### src/rtl/key_debounce.sv
// Push-button conditioner: two-flop synchronizer, symmetric press/release debounce
// and an optional hold-to-repeat strobe train. All outputs are registered.
module key_debounce #(
    parameter int unsigned DEBOUNCE_CYCLES = 1_000_000,
    parameter int unsigned REPEAT_DELAY    = 25_000_000,
    parameter int unsigned REPEAT_PERIOD   = 5_000_000,
    parameter int unsigned CNT_W           = 26
) (
    input  logic clk,
    input  logic rst,
    input  logic key_n,
    output logic pressed,
    output logic press_pulse,
    output logic release_pulse,
    output logic repeat_pulse
);

    typedef enum logic [1:0] {StIdle, StPressWait, StHeld, StRelWait} state_e;

    localparam logic [CNT_W-1:0] DebLimit  = CNT_W'(DEBOUNCE_CYCLES);
    localparam logic [CNT_W-1:0] RepDelay  = CNT_W'(REPEAT_DELAY);
    localparam logic [CNT_W-1:0] RepPeriod = CNT_W'(REPEAT_PERIOD);
    localparam logic [CNT_W-1:0] CntMax    = '1;
    localparam logic [CNT_W-1:0] CntOne    = CNT_W'(1);
    localparam bit               RepeatEn  = (REPEAT_DELAY != 0);
    localparam bit               DebSingle = (DEBOUNCE_CYCLES == 1);

    logic s1, s2;
    state_e state_q, state_d;
    logic [CNT_W-1:0] deb_cnt_q, deb_cnt_d;
    logic [CNT_W-1:0] rep_cnt_q, rep_cnt_d;
    logic rep_first_q, rep_first_d;
    logic go_press, go_release;
    logic rep_fire;
    logic [CNT_W-1:0] deb_inc, rep_inc, rep_target;
    logic pressed_d, press_d, release_d, repeat_d;

    always_ff @(posedge clk or posedge rst) begin
        if (rst) begin
            s1 <= 1'b0;
            s2 <= 1'b0;
        end else begin
            s1 <= ~key_n;
            s2 <= s1;
        end
    end

    always_ff @(posedge clk or posedge rst) begin
        if (rst) begin
            state_q       <= StIdle;
            deb_cnt_q     <= '0;
            rep_cnt_q     <= '0;
            rep_first_q   <= 1'b1;
            pressed       <= 1'b0;
            press_pulse   <= 1'b0;
            release_pulse <= 1'b0;
            repeat_pulse  <= 1'b0;
        end else begin
            state_q       <= state_d;
            deb_cnt_q     <= deb_cnt_d;
            rep_cnt_q     <= rep_cnt_d;
            rep_first_q   <= rep_first_d;
            pressed       <= pressed_d;
            press_pulse   <= press_d;
            release_pulse <= release_d;
            repeat_pulse  <= repeat_d;
        end
    end

    // Saturating increments; the repeat counter restarts after every strobe.
    assign deb_inc    = (deb_cnt_q == CntMax) ? deb_cnt_q : deb_cnt_q + CntOne;
    assign rep_inc    = (rep_cnt_q == CntMax) ? rep_cnt_q : rep_cnt_q + CntOne;
    assign rep_target = rep_first_q ? RepDelay : RepPeriod;
    assign rep_fire   = RepeatEn && (state_q == StHeld) && s2 && (rep_inc == rep_target);

    always_comb begin
        state_d     = state_q;
        deb_cnt_d   = deb_cnt_q;
        rep_cnt_d   = rep_cnt_q;
        rep_first_d = rep_first_q;
        go_press    = 1'b0;
        go_release  = 1'b0;
        unique case (state_q)
            StIdle: begin
                if (s2) begin
                    if (DebSingle) begin
                        state_d     = StHeld;
                        go_press    = 1'b1;
                        rep_cnt_d   = '0;
                        rep_first_d = 1'b1;
                    end else begin
                        state_d   = StPressWait;
                        deb_cnt_d = CntOne;
                    end
                end
            end
            StPressWait: begin
                if (!s2) begin
                    state_d   = StIdle;
                    deb_cnt_d = '0;
                end else if (deb_cnt_q == DebLimit) begin
                    state_d     = StHeld;
                    go_press    = 1'b1;
                    deb_cnt_d   = '0;
                    rep_cnt_d   = '0;
                    rep_first_d = 1'b1;
                end else begin
                    deb_cnt_d = deb_inc;
                end
            end
            StHeld: begin
                if (!s2) begin
                    if (DebSingle) begin
                        state_d    = StIdle;
                        go_release = 1'b1;
                    end else begin
                        state_d   = StRelWait;
                        deb_cnt_d = CntOne;
                    end
                end else if (rep_fire) begin
                    rep_cnt_d   = '0;
                    rep_first_d = 1'b0;
                end else begin
                    rep_cnt_d = rep_inc;
                end
            end
            StRelWait: begin
                if (s2) begin
                    state_d   = StHeld;
                    deb_cnt_d = '0;
                end else if (deb_cnt_q == DebLimit) begin
                    state_d    = StIdle;
                    go_release = 1'b1;
                    deb_cnt_d  = '0;
                end else begin
                    deb_cnt_d = deb_inc;
                end
            end
            default: state_d = StIdle;
        endcase
    end

    always_comb begin
        press_d   = go_press;
        release_d = go_release;
        repeat_d  = rep_fire;
        pressed_d = pressed;
        if (go_press) begin
            pressed_d = 1'b1;
        end else if (go_release) begin
            pressed_d = 1'b0;
        end
    end

endmodule

### config.mk
export PLATFORM = ihp-sg13g2
export DESIGN_NAME = key_debounce
export DESIGN_NICKNAME = d
export VERILOG_FILES = /design/src/rtl/key_debounce.sv
export SDC_FILE = /design/constraint.sdc
export NUM_CORES = 1
export LEC_CHECK = 0
export ABC_AREA = 1
export BUFFER_PORTS_ARGS = -buffer_cell sg13g2_buf_2
export CORE_MARGIN = 18
export CORE_UTILIZATION = 41
export CTS_CLUSTER_DIAMETER = 80
export DETAILED_ROUTE_END_ITERATION = 8
export PLACE_DENSITY = 0.6
export SLEW_MARGIN = 20
export SYNTH_ARGS = -nofsm -noshare
export SYNTH_HDL_FRONTEND = slang
export SYNTH_SLANG_ARGS = --single-unit
### constraint.sdc
create_clock -name clk -period 3.58 [get_ports clk]
set_input_delay 0.537 -clock clk [delete_from_list [all_inputs] [get_ports clk]]
set_output_delay 0.537 -clock clk [all_outputs]
set_load 0.05 [all_outputs]
# Yosys cells after proc, flatten, opt, wreduce, memory -nomap -nowiden
# Index checks and enable logic that the tools add are counted.
# W data, S select, Z words.
dict set report totals {
  output_inout_bits 4
  input_bits 3
  elab_cells 70
  reg_bits 61
}
dict set report classes {
  mux 33
  add_sub_neg 2
  bitwise_logic 1
  reduce_logical 9
  n_eq_ne 15
}
# op n
set op_table {}
lappend op_table {{$mux W26} 11}
lappend op_table {{$pmux W26 S4} 1}
lappend op_table {{$add A26 B1 Y26 const B} 2}
lappend op_table {{$eq A26 B26 Y1 const B} 2}
lappend op_table {{$pmux W26 S2} 1}
lappend op_table {{$eq A26 B20 Y1 const B} 1}
lappend op_table {{$eq A26 B25 Y1} 1}
lappend op_table {{$mux W25} 1}
lappend op_table {{$mux W2} 6}
lappend op_table {{$ne A2 B2 Y1 const B} 6}
lappend op_table {{$mux W1} 11}
lappend op_table {{$pmux W2 S4} 1}
lappend op_table {{$reduce_and A4 Y1} 2}
lappend op_table {{$ne A3 B3 Y1 const B} 2}
lappend op_table {{$reduce_and A5 Y1} 1}
lappend op_table {{$eq A2 B2 Y1 const B} 2}
lappend op_table {{$reduce_bool A2 Y1} 2}
lappend op_table {{$eq A2 B1 Y1 const B} 1}
lappend op_table {{$logic_and A1 B1 Y1} 2}
lappend op_table {{$logic_not A2 Y1} 1}
lappend op_table {{$pmux W1 S2} 1}
lappend op_table {{$reduce_and A2 Y1} 1}
lappend op_table {{$not A1 Y1} 1}

# Logic depth before layout (Yosys ltp)
# Gate-level depths: netlist (run 1).
dict set report depth {
  ltp_word 7
  depth_mapped 25
  depth_no_buf 24
}

# Worst setup path before layout (run 1)
# No wires, ideal clock.
dict set report synth_timing {
  path_type {register to register}
  startpoint {register rep_cnt_q[0]}
  endpoint {register rep_cnt_q[11]}
  slack_ns 0.883
  required_time_ns 3.460
  path_stages_with_launch 21
  arrival_ns 2.577
  setup_ns 0.120
  synth_period_minus_slack_ns 2.697
  path_buffers 2
  path_cell_list {dfrbpq_1 > nand2_2 > nor3_2 > nand4_1 > nor3_2 > nand4_1 > nor3_2 > nand4_1 > nor3_2 > nand4_1 > nor3_2 > nand3_1 > buf_4 > nand2_2 > nor2b_2 > nand2_2 > nand2_2 > nand2_2 > buf_8 > nand3_1 > nand2_1}
}
dict set report synth_between {
  elab_chain_cells 7
  word_cells_on_any_way 8
  classes_between {add/sub (1); eq/ne (2); mux (4); reduce/logical (1)}
}
# element line_no
set synth_rtl {}
lappend synth_rtl {{start: declaration} 31} ;# logic [CNT_W-1:0] rep_cnt_q, rep_cnt_d;
lappend synth_rtl {{start signal: assignment} 61} ;# rep_cnt_q <= rep_cnt_d;
lappend synth_rtl {{$add A26 B1 Y26 / $eq A26 B26 Y1 (equally long branches)} 72} ;# assign rep_inc = (rep_cnt_q == CntMax) ? rep_cnt_q : rep_cnt_q + CntOne;
lappend synth_rtl {{$mux W26 (*)} 72}
lappend synth_rtl {{$eq A26 B25 Y1} 74} ;# assign rep_fire = RepeatEn && (state_q == StHeld) && s2 && (rep_inc == rep_target);
lappend synth_rtl {{$logic_and A1 B1 Y1} 74}
lappend synth_rtl {{$mux W26 (*)} 120} ;# end else if (rep_fire) begin
lappend synth_rtl {{$mux W26 (*)} 112} ;# if (!s2) begin
lappend synth_rtl {{$pmux W26 S2 (*)} 83} ;# unique case (state_q)
# Every way passes the cells marked *; elsewhere a longest branch is shown, timed or not. The select of a mux whose other input is x is not followed.
# A chain may end at the register's enable or synchronous reset.

# Worst setup path after layout (run 1)
dict set report layout_timing {
  startpoint {register rep_cnt_q[0]}
  endpoint {register rep_cnt_q[12]}
}
# Same word-level chain as after synthesis.

==> results of run 1 <==
[path summary, 6_finish.rpt]
path,endpoint,cells after the start,startpoint
setup / recovery,rep_cnt_q[12],20,rep_cnt_q[0]
hold / removal,s2,0,s1
setup reg to reg,rep_cnt_q[12],20,rep_cnt_q[0]
hold reg to reg,s2,0,s1
max in group asynchronous,deb_cnt_q[13],5,rst
min in group asynchronous,rep_cnt_q[4],2,rst
[state kept, by name, indices dropped and copies added, names as in the netlist]
name,cells
press_pulse,1
s2,1
rep_first_q,1
pressed,1
repeat_pulse,1
rep_cnt_q,26
s1,1
release_pulse,1
deb_cnt_q,26
state_q,2
[cell families after synthesis]
logic type	after synthesis	share of synthesized area
and+or+nand+nor	183	0.2445
AOI/OAI and AO/OA	94	0.1346
buffers and inverters	92	0.08851
DFF	61	0.4628
xor gates and xnor gates	31	0.06968
[power by group through the flow]
stage / clock (W) / sequential (W) / combinational, W
after global placement: 0 / 0.00102 / 0.000203
after floorplan: 0 / 0.00102 / 0.000152
final: 0.000528 / 0.00101 / 0.000205
after detailed placement: 0 / 0.00102 / 0.000205
after CTS: 0.000540 / 0.00101 / 0.000206
after global routing: 0.000575 / 0.00102 / 0.000236
[layer usage]
metal | global-route usage | up-vias | part of all wire
Metal1 | - | 1627 | -
Metal2 | 0.1533 | 1363 | 0.57
Metal5 | 0 | - | 0
Metal4 | 0 | 0 | 0.014
Metal3 | 0.08715 | 36 | 0.42
[placed cells by master (no fill, tap or decap), types with 3 or more instances in the layout]
| master | instances |
|---|---|
| nand4_1 | 13 |
| nand2_1 | 64 |
| buf_8 | 16 |
| nor2b_1 | 4 |
| nand2_2 | 8 |
| buf_1 | 28 |
| a21oi_1 | 18 |
| a21o_1 | 4 |
| nand2b_1 | 4 |
| nor2_1 | 34 |
| dfrbpq_1 | 61 |
| nand3_1 | 26 |
| inv_1 | 79 |
| nor4_1 | 7 |
| nor3_1 | 11 |
| buf_2 | 8 |
| nor2_2 | 3 |
| nor3_2 | 7 |
| o21ai_1 | 71 |
| xnor2_1 | 30 |
[worst max-delay path, delay by kind of cell, from the launching register on]
kind | cells | cell delay (ns)
buffers and inverters | 2 | 0.35
DFF | 1 | 0.21
and+or+nand+nor | 18 | 2.51
[final cells by class]
class | count | area, um2
fillers | 898 | 8090
flip-flops and latches | 61 | 2988
multi-input cells | 308 | 2912
inverters | 77 | 420.9
clock buffers | 17 | 391.9
repair buffers | 36 | 275.8
clock inverters | 3 | 16.33
[metrics by stage]
| stage | worst slack, ns | total power (W) | utilization | area [um2] |
|---|---|---|---|---|
| 6_report | 0.3871 | 0.001746 | 0.4641 | 7005 |
| 5_1_grt | 0.02765 | 0.001828 | 0.4641 | 7005 |
| 4_1_cts | 0.2585 | 0.001759 | 0.4619 | 6973 |
| 3_5_place_dp | 0.2801 | 0.001227 | 0.4349 | 6565 |
| 3_3_place_gp | 0.4206 | 0.001224 | 0.4349 | 6565 |
| 2_1_floorplan | 0.8835 | 0.001169 | - | 6457 |
[timing repair]
action | 4_1_cts | 5_1_grt
setup buffers | 0 | 2
endpoints found under the setup margin | 0 | 30
gates resized for setup | 0 | 4
==> summary.md, run 1 <==
| Metric | Value |
|---|---|
| Non-filler cells, final | 502 |
| Failing checks | max-fanout violations |
| Crit share post-route | 0.8919 |
| Worst-path fanout max | 8 |
| Number of synthesized register bits | 61 |
| Port bufs | 6 |
| WL Metal4 | 150 um |
| Register area share after synthesis | 0.4628 |
| Post-synth top cells | 76 x inv_1, 71 x o21ai_1, 64 x nand2_1 |
| Diodes inserted | 0 |
| First-pass GRT wire length | 17.60 mm |
| Clock root buffer | buf_4 |
| Crit path launch type | register |
| Clock insertion delay at the later pin of the skew report | 0.33 ns |
| Crit path DAT | 3.40 ns |
| Initial Util | 0.4278 |
| Relative slew slack | 0.8644 |
| Cell taking the most area after synthesis | dfrbpq_1 |
| Clock tree buffer depth | 2 |
| Ys Warns | 1 |
| Logic pwr share | 0.117 |
| Outcome | complete, but fails checks |
| Grt ovf | 0 |
| Share of cells above drive strength 1 | 0.08964 |
| Rows | 32 |
| Slowest-stage cell, CP | nand4_1 |
| Initial antenna violation count | 0 |
| Ports | 7 |
| Critical Path, Cell by Cell | nand2_2, nor3_2, nand4_1, nor3_2, nand4_1, nor3_2, nand4_1, nor3_2, nand4_1, nor3_2, nand3_1, buf_1, nand2_1, nand2_1, nand2_1, nor2_1, nand2_2, buf_1, nand3_1, nand2_1 |
| Endpoints failing setup | 0 |
| Top post-synthesis cells by area | dfrbpq_1 46%, o21ai_1 10%, nand2_1 7.2% |
| Fin crit period | 3.193 ns |
| DP Cell Count | 480 |
| DRC Markers | 0 |
| Pins Over Slew Limit | 0 |
| Vias in the first global route | 3,052 |
| P_int | 0.001383 W |
| Fmax | 0.3132 GHz |
| Worst hold slack | 0.1966 ns |
| Final Wtd Congestion | 0.4480 |
| TNS Setup | 0 ns |
| Seq pwr share | 0.580 |
| Nets | 504 |
| CTS Buf Count | 17 |
| Netlist cell types | 26 |
| Worst-path clk slew | 0.03 ns |
| # H-tree levels | 4 |
| R2R Setup Slk | 0.39 ns |
| Critical Path RT | 3.79 ns |
| Die Span Y | 161.5 um |
| Post-route ant nets | 0 |
| Via count | 3,026 |
| Syn_area_per_cell | 14.01 um2 |
| Max-fanout violation count | 1 |
| Core Footprint | 15,100 um2 |
| Area share of the largest cell type after synthesis | 0.4628 |
| Tot GR Track Use | 0.05814 |
| Final Hold Viols | 0 |
| Type of the worst setup path | register to register |
| Leakage | 537.5 nW |
| Ys flop type | dfrbpq_1 |
| Switching Share | 0.2075 |
| DR WL Metal3 | 4.356 mm |
| HP Class | register to register |
| Die W | 161.5 um |
| Synthesized area | 6457 um2 |
| Pwr/cell area | 249.2 nW/um2 |
| CP Capture Type | register |
| Number of tapcells | 0 |
| CTS hold repair buffers | 0 |
| CTS tree | built |
| Max cap viols | 0 |
| Largest stage delay, worst path | 0.24 ns |
| Clock Sinks | 61 |
| Layout Area Growth over Synthesis | 8.486% |
| 1st-pass router iterations | 4 |
| Cell with the most instances after synthesis | inv_1 |
| Worst VDD drop | 4.419 mV |
| Final wirelength | 10.45 mm |
| Syn nets | 464 |
| DR iter-0 viols | 136 |
| Net switching power | 0.0003623 W |
| Clock network fraction of total power | 0.302 |
| Wirelength per Cell | 20.82 um |
| Worst-Margin Slew | 0.3401 ns |
| Worst Skew | 0.005959 ns |
| RSZ-0062 raised after global routing | false |
| DIE AREA | 26,080 um2 |
| Metal2 Wirelength | 5.947 mm |
| Largest net degree at the start of global routing | 17 |
| Mapped Cells | 461 |
| Most frequent cell on the critical path | nor3_2 |
| Post-DP HPWL | 7.876 mm |
| Via density | 6.028 |
(Power assumes the default switching activity.)
==> run 2, diff against run 1 <==
Settings changed: MAX_ROUTING_LAYER set to Metal4.
==> summary.md, run 2 (same netlist as run 1, synthesis figures left out) <==
| Metric | Value |
|---|---|
| Outcome | complete, but fails checks |
| Failing checks | max-fanout violations |
| # H-tree levels | 4 |
| Final wirelength | 10.43 mm |
| Worst VDD drop | 4.422 mV |
| Worst-path clk slew | 0.03 ns |
| Vias in the first global route | 3,051 |
| Share of cells above drive strength 1 | 0.08964 |
| Metal2 Wirelength | 5.895 mm |
| WL Metal4 | 159 um |
| Area occupied by multi-input gates | 2912 um2 |
| Critical Path Source | rep_cnt_q[0] |
| Ports | 7 |
| DR iter-0 viols | 136 |
| Tot GR Track Use | 0.08094 |
| R2R Path End | rep_cnt_q[9] |
| Grt ovf | 0 |
| HP Class | register to register |
| DR WL Metal3 | 4.377 mm |
| # fillers | 898 |
| CTS Buf Count | 17 |
| Diodes inserted | 0 |
| Rows | 32 |
| Launching point of the worst reg2reg path | rep_cnt_q[0] |
| Leakage | 537.5 nW |
| TNS Setup | 0 ns |
| Most frequent cell on the critical path | nor3_2 |
| Final Hold Viols | 0 |
| Worst r2r path cells | 20 |
| Most common cell after layout, fill and taps aside | inv_1 |
| Post-DP HPWL | 7.876 mm |
| Max-fanout violation count | 1 |
| R2R Setup Slk | 0.38 ns |
| Layout Area Growth over Synthesis | 8.486% |
| CTS hold repair buffers | 0 |
| Via density | 6.008 |
| Die W | 161.5 um |
| Worst-Margin Slew | 0.3360 ns |
| Core Footprint | 15,100 um2 |
| Endpoints failing setup | 0 |
| Crit share post-route | 0.8930 |
| Relative slew slack | 0.8660 |
| Final Wtd Congestion | 0.5489 |
| CP Capture Point | rep_cnt_q[9] |
| Pins Over Slew Limit | 0 |
| Port bufs | 6 |
| DIE AREA | 26,080 um2 |
| Type of the worst setup path | register to register |
| Register area | 2988 um2 |
| Non-filler cells, final | 502 |
| Clock insertion delay at the later pin of the skew report | 0.33 ns |
| Wirelength per Cell | 20.78 um |
| Die Span Y | 161.5 um |
| Nets | 504 |
| Clock Sinks | 61 |
| DRC Markers | 0 |
| Initial Util | 0.4278 |
| Slowest-stage cell, CP | nand4_1 |
| Initial antenna violation count | 0 |
| Fin crit period | 3.197 ns |
| First-pass GRT wire length | 17.64 mm |
| RSZ-0062 raised after global routing | false |
| 1st-pass router iterations | 4 |
| Max cap viols | 0 |
| Placed cell area | 6565 um2 |
| Largest regs | deb_cnt_q x26, rep_cnt_q x26, state_q x2 |
| Fmax | 0.3128 GHz |
| Worst Skew | 0.002894 ns |
| DP Cell Count | 480 |
| CP Capture Type | register |
| Crit path DAT | 3.41 ns |
| Largest stage delay, worst path | 0.24 ns |
| CTS tree | built |
| Post-route ant nets | 0 |
| Via count | 3,016 |
| Crit path launch type | register |
| Worst-path fanout max | 8 |
| Largest net degree at the start of global routing | 17 |
| Overall power | 0.001744 W |
| Critical Path, Cell by Cell | nand2_2, nor3_2, nand4_1, nor3_2, nand4_1, nor3_2, nand4_1, nor3_2, nand4_1, nor3_2, nand3_1, buf_1, nand2_2, inv_1, nand3_1, nand2_2, nand2_2, buf_1, nand3_1, nand2_1 |
| Clock root buffer | buf_4 |
| Final instance area | 7005 um2 |
| Clock tree buffer depth | 2 |
| Critical Path RT | 3.79 ns |
| Pwr/cell area | 248.9 nW/um2 |
| Number of tapcells | 0 |
| Most frequent cells in the layout | 79 x inv_1, 71 x o21ai_1, 64 x nand2_1 |
run 2: how the worst min path moves through the flow:
stage / slack (ns) / endpoint / cells past startpoint / from
after floorplan: 0.18 / s2 / 0 / s1
after global placement: 0.19 / s2 / 0 / s1
after detailed placement: 0.19 / s2 / 0 / s1
after CTS: 0.20 / s2 / 0 / s1
after global routing: 0.20 / s2 / 0 / s1
final: 0.20 / s2 / 0 / s1
run 2: layout make-up:
cell class | count | area share
flip-flops and latches | 61 | 0.4266
multi-input cells | 308 | 0.4157
inverters | 77 | 0.06009
clock buffers | 17 | 0.05594
repair buffers | 36 | 0.03937
clock inverters | 3 | 0.002331
run 2: worst max-delay path: cells and delay by family, from the launching register on:
family	cells	cell delay, ns
buffers and inverters	3	0.42
flip-flops	1	0.21
AND/OR/NAND/NOR	17	2.45
run 2: timing repair:
action / in CTS / in global routing
endpoints found under the setup margin: 0 / 30
resized for setup: 0 / 4
setup buffers: 0 / 2
run 2: through the flow:
step	worst slack [ns]	hold WS, ns	util
finish	0.3829	0.1970	0.4641
global route	0.03439	0.2035	0.4641
CTS	0.2585	0.1989	0.4619
detailed placement	0.2801	0.1905	0.4349
global placement	0.4206	0.1908	0.4349
floorplan	0.8835	0.1836	-
run 2: layer usage:
layer   up-vias  part of all wire  global-route usage
Metal5        -                 0                   -
Metal4        0             0.015                   0
Metal3       43              0.42             0.08635
Metal2     1347              0.57              0.1548
Metal1     1626                 -                   -
run 2: report_power, final:
part	internal, W	total [W]	switching, W
sequential	0.000987	0.00101	0.0000252
clock	0.000338	0.000528	0.000189
combinational	0.0000572	0.000203	0.000146
==> run 3, diff against run 2 <==
--- a/config.mk
+++ b/config.mk
@@ -13,2 +13,3 @@
 export DETAILED_ROUTE_END_ITERATION = 8
+export GPL_TIMING_DRIVEN = 0
 export MAX_ROUTING_LAYER = Metal4
--- a/constraint.sdc
+++ b/constraint.sdc
@@ -3,2 +3,2 @@
 set_output_delay 0.537 -clock clk [all_outputs]
-set_load 0.05 [all_outputs]
+set_load 0.1 [all_outputs]
==> summary.md, run 3 (same netlist as run 1, synthesis figures left out) <==
| Metric | Value |
|---|---|
| Outcome | complete, but fails checks |
| Failing checks | max-fanout violations |
| Hold wc startpoint | s1 |
| First-pass GRT wire length | 18.80 mm |
| Crit path launch type | register |
| CP Capture Type | register |
| Rows | 32 |
| Critical Path RT | 3.79 ns |
| Share of cells above drive strength 1 | 0.1009 |
| Crit path DAT | 3.49 ns |
| CTS tree | built |
| Relative slew slack | 0.8947 |
| Largest net degree at the start of global routing | 17 |
| Most frequent cells in the layout | 79 x inv_1, 71 x o21ai_1, 64 x nand2_1 |
| Vias in the first global route | 3,161 |
| Die Span Y | 161.5 um |
| # H-tree levels | 4 |
| Largest regs | deb_cnt_q x26, rep_cnt_q x26, state_q x2 |
| Initial Util | 0.4278 |
| Worst-Margin Slew | 0.2640 ns |
| Core Footprint | 15,100 um2 |
| Diodes inserted | 0 |
| Via count | 3,231 |
| Crit share post-route | 0.9173 |
| Overall power | 0.001775 W |
| Nets | 537 |
| Final wirelength | 11.37 mm |
| Ports | 7 |
| Tot GR Track Use | 0.08691 |
| Worst-path fanout max | 8 |
| Grt ovf | 0 |
| Worst hold slack | 0.1942 ns |
| Via density | 6.039 |
| Non-filler cells, final | 535 |
| Endpoints failing setup | 0 |
| Fmax | 0.3045 GHz |
| Most common cell after layout, fill and taps aside | inv_1 |
| Die W | 161.5 um |
| Launching point of the worst reg2reg path | rep_cnt_q[0] |
| Clock Sinks | 61 |
| HP Class | register to register |
| Final Hold Viols | 0 |
| 1st-pass router iterations | 4 |
| Type of the worst setup path | register to register |
| Post-route ant nets | 0 |
| Port bufs | 6 |
| DP Cell Count | 492 |
| Worst-path clk slew | 0.03 ns |
| Pre-CTS setup slack | -0.06150 ns |
| Post-DP HPWL | 8.421 mm |
| Wirelength per Cell | 21.25 um |
| Worst r2r path cells | 23 |
| Worst Skew | 0.01070 ns |
| Layout Area Growth over Synthesis | 13.01% |
| # fillers | 891 |
| CP Capture Point | rep_cnt_q[8] |
| Pwr/cell area | 243.3 nW/um2 |
| Number of tapcells | 0 |
| Max-fanout violation count | 1 |
| Final core occ | 0.4834 |
| Clock root buffer | buf_4 |
| Fin crit period | 3.284 ns |
| Clock tree buffer depth | 2 |
| Clock insertion delay at the later pin of the skew report | 0.33 ns |
| CTS Buf Count | 17 |
| DRC Markers | 0 |
| DR iter-0 viols | 180 |
| Worst VDD drop | 2.162 mV |
| Critical Path Source | rep_cnt_q[0] |
| Max cap viols | 0 |
| Initial antenna violation count | 0 |
| Fin worst setup slack | 0.2961 ns |
| DIE AREA | 26,080 um2 |
| Leakage | 521.4 nW |
| Pins Over Slew Limit | 0 |
| Final Wtd Congestion | 0.5387 |
| R2R Path End | rep_cnt_q[8] |
| R2R Setup Slk | 0.30 ns |
[run 3: metrics by stage]
step / setup TNS (ns) / area, um2
after floorplan: 0 / 6457
after global placement: 0 / 6512
after detailed placement: -0.3334 / 6693
after CTS: 0 / 7118
after global routing: -0.1476 / 7298
final: 0 / 7298
[run 3: area by class of cell]
cell class                 instances  area [um2]  area share
buffer                            15       150.6     0.02064
clock buffer                      17       391.9     0.05370
clock inverter                     3       16.33    0.002238
inverter                          77       420.9     0.05768
multi-input combinational        308        2919      0.4000
sequential                        61        2988      0.4095
timing repair buffer              54       410.1     0.05619
[run 3: where the power goes]
| part | switching [W] | internal [W] |
|---|---|---|
| combinational | 0.000160 | 0.0000677 |
| clock | 0.000195 | 0.000338 |
| sequential | 0.0000264 | 0.000987 |
[run 3: worst min path at each step]
| stage | cells past startpoint | end | slack, ns |
|---|---|---|---|
| floorplan | 0 | s2 | 0.18 |
| global placement | 0 | s2 | 0.19 |
| detailed placement | 0 | s2 | 0.19 |
| CTS | 0 | s2 | 0.20 |
| global route | 0 | s2 | 0.20 |
| finish | 0 | s2 | 0.19 |
[run 3: timing repair]
action,4_1_cts,5_1_grt
setup buffers,2,21
pin swaps,1,9
endpoints found under the setup margin,8,37
gates resized for setup,0,6
hold buffers,0,0
[run 3: worst max-delay path, cell delays in order (launching register included)]
cell,delay [ns]
dfrbpq_1,0.21
nand2_2,0.09
nor3_2,0.17
nand4_1,0.22
nor3_2,0.16
nand4_1,0.19
nor3_2,0.17
nand4_1,0.22
nor3_2,0.19
nand4_1,0.15
buf_2,0.12
nor3_2,0.12
nand3_1,0.15
buf_4,0.12
buf_2,0.12
nand2_1,0.07
nand2_1,0.09
nand2_1,0.05
nor2_1,0.05
nand2_2,0.08
buf_8,0.10
buf_1,0.15
nand3_1,0.13
nand2_1,0.05
[run 3: routing by layer]
metal | GRT usage | routed length (um)
Metal2 | 0.1604 | 6163
Metal3 | 0.09718 | 4775
Metal4 | 0 | 430
Metal5 | - | 0
